==> src/rtl/pwm_fade_bank.sv <==
// Purpose: bank of CHANNELS PWM outputs on one shared period counter, each ramping linearly toward a loaded target duty.
// Latency: pwm_out lags the counter compare by 1 cycle; loads take effect at the next period boundary (cnt == 2^WIDTH-2).
// Backpressure: 1-entry pending load; load_ready drops while it is full and returns the cycle after the boundary drains it.
// Optional: define PWM_FADE_DONE_EN to add fade_done, a 1-cycle pulse per channel when a ramp step reaches the target.
module pwm_fade_bank #(
    parameter int WIDTH    = 8,
    parameter int CHANNELS = 3,
    parameter int STEP_W   = 16,
    localparam int CH_W    = (CHANNELS > 1) ? $clog2(CHANNELS) : 1
) (
    input  logic                clk,
    input  logic                rst,
    input  logic                load_valid,
    output logic                load_ready,
    input  logic [CH_W-1:0]     load_ch,
    input  logic [WIDTH-1:0]    load_target,
    input  logic [STEP_W-1:0]   step_period,
    output logic [CHANNELS-1:0] pwm_out,
    output logic [CHANNELS-1:0] ramp_busy,
    output logic                period_start
`ifdef PWM_FADE_DONE_EN
    ,
    output logic [CHANNELS-1:0] fade_done
`endif
);

    // Last count of a period; the period is 2^WIDTH-1 cycles so that a duty of all-ones is constant high.
    localparam logic [WIDTH-1:0] CNT_LAST = {{(WIDTH-1){1'b1}}, 1'b0};

    logic [WIDTH-1:0]                 cnt_q, cnt_d;
    logic [STEP_W-1:0]                pc_q, pc_d;
    logic [CHANNELS-1:0][WIDTH-1:0]   cur_q, cur_d;
    logic [CHANNELS-1:0][WIDTH-1:0]   tgt_q, tgt_d;
    logic                             pend_full_q, pend_full_d;
    logic [CH_W-1:0]                  pend_ch_q, pend_ch_d;
    logic [WIDTH-1:0]                 pend_tgt_q, pend_tgt_d;
    logic                             load_ready_q;
    logic [CHANNELS-1:0]              pwm_q, pwm_d;
    logic                             period_start_q;
    logic                             boundary;
    logic                             accept;
    logic                             tick;
`ifdef PWM_FADE_DONE_EN
    logic [CHANNELS-1:0]              step_hit;
    logic [CHANNELS-1:0]              fade_done_q;
`endif

    assign boundary = (cnt_q == CNT_LAST);
    assign accept   = load_valid & load_ready_q;

    // Period counter and the 1-entry pending load register; a full entry is only ever cleared at a boundary.
    always_comb begin
        cnt_d       = boundary ? '0 : cnt_q + WIDTH'(1);
        pend_full_d = pend_full_q;
        pend_ch_d   = pend_ch_q;
        pend_tgt_d  = pend_tgt_q;
        if (pend_full_q) begin
            if (boundary) begin
                pend_full_d = 1'b0;
            end
        end else if (accept) begin
            pend_full_d = 1'b1;
            pend_ch_d   = load_ch;
            pend_tgt_d  = load_target;
        end
    end

    // Ramp prescaler: step_period is only looked at on the boundary cycle, so it may change at any time.
    always_comb begin
        pc_d = pc_q;
        tick = 1'b0;
        if (boundary) begin
            if (step_period == '0) begin
                pc_d = '0;
            end else if (pc_q >= step_period - STEP_W'(1)) begin
                tick = 1'b1;
                pc_d = '0;
            end else if (pc_q != '1) begin
                pc_d = pc_q + STEP_W'(1);
            end
        end
    end

    // Per-channel duty update: a pending write wins over a ramp step for the same channel in the same boundary.
    always_comb begin
        cur_d = cur_q;
        tgt_d = tgt_q;
        pwm_d = '0;
`ifdef PWM_FADE_DONE_EN
        step_hit = '0;
`endif
        for (int i = 0; i < CHANNELS; i++) begin
            pwm_d[i] = (cnt_q < cur_q[i]);
            if (boundary && pend_full_q && (pend_ch_q == CH_W'(i))) begin
                tgt_d[i] = pend_tgt_q;
                if (step_period == '0) begin
                    cur_d[i] = pend_tgt_q;
                end
            end else if (tick && (cur_q[i] != tgt_q[i])) begin
                if (cur_q[i] < tgt_q[i]) begin
                    cur_d[i] = cur_q[i] + WIDTH'(1);
                end else begin
                    cur_d[i] = cur_q[i] - WIDTH'(1);
                end
`ifdef PWM_FADE_DONE_EN
                step_hit[i] = (cur_d[i] == tgt_q[i]);
`endif
            end
        end
    end

    // Busy flags come straight from the duty registers.
    always_comb begin
        ramp_busy = '0;
        for (int i = 0; i < CHANNELS; i++) begin
            ramp_busy[i] = (cur_q[i] != tgt_q[i]);
        end
    end

    // State registers; reset discards any pending load and holds load_ready low until the first edge after release.
    always_ff @(posedge clk or negedge rst) begin
        if (!rst) begin
            cnt_q          <= '0;
            pc_q           <= '0;
            cur_q          <= '0;
            tgt_q          <= '0;
            pend_full_q    <= 1'b0;
            pend_ch_q      <= '0;
            pend_tgt_q     <= '0;
            load_ready_q   <= 1'b0;
            pwm_q          <= '0;
            period_start_q <= 1'b0;
        end else begin
            cnt_q          <= cnt_d;
            pc_q           <= pc_d;
            cur_q          <= cur_d;
            tgt_q          <= tgt_d;
            pend_full_q    <= pend_full_d;
            pend_ch_q      <= pend_ch_d;
            pend_tgt_q     <= pend_tgt_d;
            load_ready_q   <= !pend_full_d;
            pwm_q          <= pwm_d;
            period_start_q <= (cnt_q == '0);
        end
    end

`ifdef PWM_FADE_DONE_EN
    // Completion pulse registered alongside the step that makes current equal target; jumps never set it.
    always_ff @(posedge clk or negedge rst) begin
        if (!rst) begin
            fade_done_q <= '0;
        end else begin
            fade_done_q <= step_hit;
        end
    end

    assign fade_done = fade_done_q;
`endif

    assign load_ready   = load_ready_q;
    assign pwm_out      = pwm_q;
    assign period_start = period_start_q;

endmodule
==> config.mk <==
export PLATFORM = ihp-sg13g2
export DESIGN_NAME = pwm_fade_bank
export DESIGN_NICKNAME = d
export VERILOG_FILES = /design/src/rtl/pwm_fade_bank.sv
export SDC_FILE = /design/constraint.sdc
export NUM_CORES = 1
export LEC_CHECK = 0
export BUFFER_PORTS_ARGS = -buffer_cell sg13g2_buf_2
export CAP_MARGIN = 10
export CORE_MARGIN = 35
export CORE_UTILIZATION = 35
export DETAILED_ROUTE_END_ITERATION = 8
export PLACE_DENSITY = 0.53
export SYNTH_ARGS = -nofsm -noshare
export SYNTH_HDL_FRONTEND = slang
export SYNTH_SLANG_ARGS = --single-unit
==> constraint.sdc <==
create_clock -name clk -period 3.2 [get_ports clk]
set_input_delay 0.16 -clock clk [delete_from_list [all_inputs] [get_ports clk]]
set_output_delay 0.16 -clock clk [all_outputs]
set_load 0.02 [all_outputs]
==> metrics.md <==
| Metric | Value |
|---|---|
| Status | `finished with violations` |
| Failing checks | `max-fanout violations` |
| TritonCTS Buffers | `17` |
| Count of input and output buffers | `36` |
| Die Span Y | `253 µm` |
| N_diodes | `0` |
| Commonest non-fill, non-tap cell in the layout | `dfrbpq_1` |
| CP top delay family | `simple AND/OR/NAND/NOR gates` |
| Clk Tree Root Cell | `buf_8` |
| # IOs | `37` |
| Period Utilization, post-route | `73.4%` |
| Commonest cells after routing, fill and taps aside | `dfrbpq_1, o21ai_1, nand2_1` |
| Sequential share of the synthesized area | `36.6%` |
| Clock transition at the registers of the reported paths | `0.03 ns` |
| Crit path time final | `2.35 ns` |
| Worst hold path class | `input port to asynchronous set/reset pin` |
| Pins Over Slew Limit | `0` |
| Worst-skew pair later-pin latency | `0.30 ns` |
| Hpwl dp | `19400 µm` |
| Fmax | `426 MHz` |
| VDD IR max | `5.62 mV` |
| Seq pwr share | `54.5%` |
| Initial antenna violation count | `0` |
| DRC Markers | `0` |
| Synth warn | `1` |
| Data arrival, critical path | `2.53 ns` |
| Slew @ Worst Pin | `0.560 ns` |
| Comb pwr share | `3.2%` |
| Buffer depth of the longest clock path | `2` |
| Worst path cell trace | `nand4_1 -> nor3_2 -> nand4_1 -> buf_1 -> nand4_1 -> or4_1 -> a21o_1 -> nand2_2 -> buf_1 -> or2_1 -> o21ai_1` |
| Synthesis-stage register bit count | `88` |
| Routed len/inst | `29.3 µm` |
| Initial core utilization | `36.2%` |
| CTS HTree Levels | `4` |
| Vias/cell | `6.68` |
| Fin nets | `872` |
| Slowest Stage Delay on Critical Path | `0.39 ns` |
| First-pass GRT wire length | `39200 µm` |
| 1st-pass router iterations | `4` |
| Vias in the first global route | `5865` |
| CP required | `3.38 ns` |
| GR Overflow Total | `0` |
| Mapped Cells | `825` |
| Startpoint Class | `register` |
| DIE AREA | `64300 µm²` |
| Sw frac | `15.9%` |
| Horiz. Die Dim | `253 µm` |
| Fin. Hold Viols | `0` |
| Post-CTS setup buffer count | `0` |
| Max-fanout violation count | `1` |
| Fin util | `37.8%` |
| Antenna-violating nets left | `0` |
| Fraction of layout cells with a size suffix above 1 | `8.72%` |
| Mean area per synthesized cell | `14.3 µm²` |
| Setup violators final | `0` |
| RePlAce Congestion | `0.481` |
| Top_reg_cell synth | `dfrbpq_1` |
| Slowest CP cell | `nand4_1` |
| Iteration-0 DRC Markers | `239` |
| TritonCTS clock tree | `built` |
| Mapped Area | `11800 µm²` |
| Routed vias | `5674` |
| CP max FO | `8` |
| CP bufs+invs | `2` |
| Final design area excluding fillers | `12300 µm²` |
| Worst clock skew | `0.00606 ns` |
| Post-synthesis cell type count | `40` |
| CTS Hold Bufs | `0` |
| Crit Path Class | `register to register` |
| Net Switching | `422 µW` |
| Post-Syn Nets | `854` |
| Pwr per Cell Area | `215 nW/µm²` |
| Max Cap Viol | `0` |
| Most used cell, CP | `nand4_1` |
| Cts repair resizes | `0` |
| Post-DP Area | `11500 µm²` |
| Core box area | `32600 µm²` |
| Clk sinks | `88` |
| Worst slew margin | `77.7%` |
| Largest net degree at the start of global routing | `17` |
| Tapcell Cnt | `0` |
| Tot GR Track Use | `5.21%` |
| Site row count | `47` |
| Post-route setup TNS | `0 ns` |
| Worst Setup End Kind | `register` |
| RSZ-0062 raised after global routing | `false` |
| Routed WL | `24900 µm` |
| Leak | `1.31 µW` |
| Clock share of power | `42.4%` |
| Pint | `2230 µW` |
| Synthesis-to-finish area growth | `4.48%` |
==> per-layer routing <==
metal	track usage, %	wire (µm)
Metal2	12.4	12700
Metal3	8.76	11700
Metal4	0	429
Metal5	0	0
==> worst reg2reg max path: stages (launching register included) <==
cell      delay (ns)
dfrbpq_1        0.25
nand4_1         0.39
nor3_2          0.39
nand4_1         0.26
buf_1           0.18
nand4_1         0.08
or4_1           0.09
a21o_1          0.14
nand2_2         0.07
buf_1           0.15
or2_1           0.15
o21ai_1         0.07
==> through the flow <==
stage | hold slack, ns | setup WS (ns) | power (µW) | instances
final | 0.0296 | 0.852 | 2650 | 849
after global routing | 0.00719 | 0.622 | 2720 | 849
after CTS | 0.00278 | 0.855 | 2670 | 849
after detailed placement | 0.287 | 0.721 | 1540 | 824
after global placement | 0.293 | 0.737 | 1540 | 824
after floorplan | 0.257 | 1.35 | 1510 | 825
==> cell usage after synthesis (6+ instances only) <==
library cell  instances  area (µm²)
a21o_1               10         127
a21oi_1              29         263
a221oi_1             27         392
a22oi_1              24         260
and2_1               12         109
and4_1                9         131
buf_1                49         356
buf_2                10        90.7
buf_4                18         261
buf_8                 6         142
dfrbpq_1             88        4310
inv_1                45         245
mux2_1               29         526
nand2_1              82         595
nand2b_1             28         254
nand3_1              34         308
nand3b_1              6        76.2
nand4_1              20         218
nor2_1               67         486
nor2b_1              24         218
nor3_1               18         163
nor4_1               14         152
o21ai_1              85         771
or2_1                 9        81.6
or3_1                 7        88.9
or4_1                10         145
xnor2_1              15         218
xor2_1               24         348
==> kinds of logic after synthesis <==
logic type	after synthesis	share of synthesized area [%]
buf+inv	131	10.1
flops	88	36.6
simple gates	356	27.7
xor+xnor	39	4.80
compound gates	181	16.1
mux	30	4.64
==> registers in the layout (all words and copies together), names as in the netlist <==
signal and cells:
cur_q 24, tgt_q 24, pc_q 16, cnt_q 8, pend_tgt_q 8, pwm_out 3, pend_ch_q 2, load_ready 1
pend_full_q 1, period_start 1
==> worst paths after layout <==
check                                from            end  cells past startpoint  slack [ns]
setup / recovery                 cnt_q[3]       cur_q[0]                     11        0.85
hold / removal                        rst     pwm_out[1]                      1        0.03
setup reg to reg                 cnt_q[3]       cur_q[0]                     11        0.85
hold reg to reg                 tgt_q[13]      tgt_q[13]                      2        0.29
max in group asynchronous             rst       tgt_q[1]                      4        2.32
min in group clk           load_target[2]  pend_tgt_q[2]                      2        0.05
==> final cells by class <==
cell class              count  area [µm²]
clock buffers              17         749
clock inverters             8        43.5
fillers                  2127       20300
inverters                  46         252
multi-input cells         606        6280
flip-flops and latches     88        4310
repair buffers             84         675
==> power by group through the flow <==
stage               registers [µW]  logic [µW]  clock network [µW]
CTS                           1440        83.8                1140
global placement              1460        83.4                   0
detailed placement            1460        83.3                   0
floorplan                     1450        57.4                   0
global route                  1440        93.5                1180
finish                        1440        83.7                1120
Power figures use the tool's default switching activity.
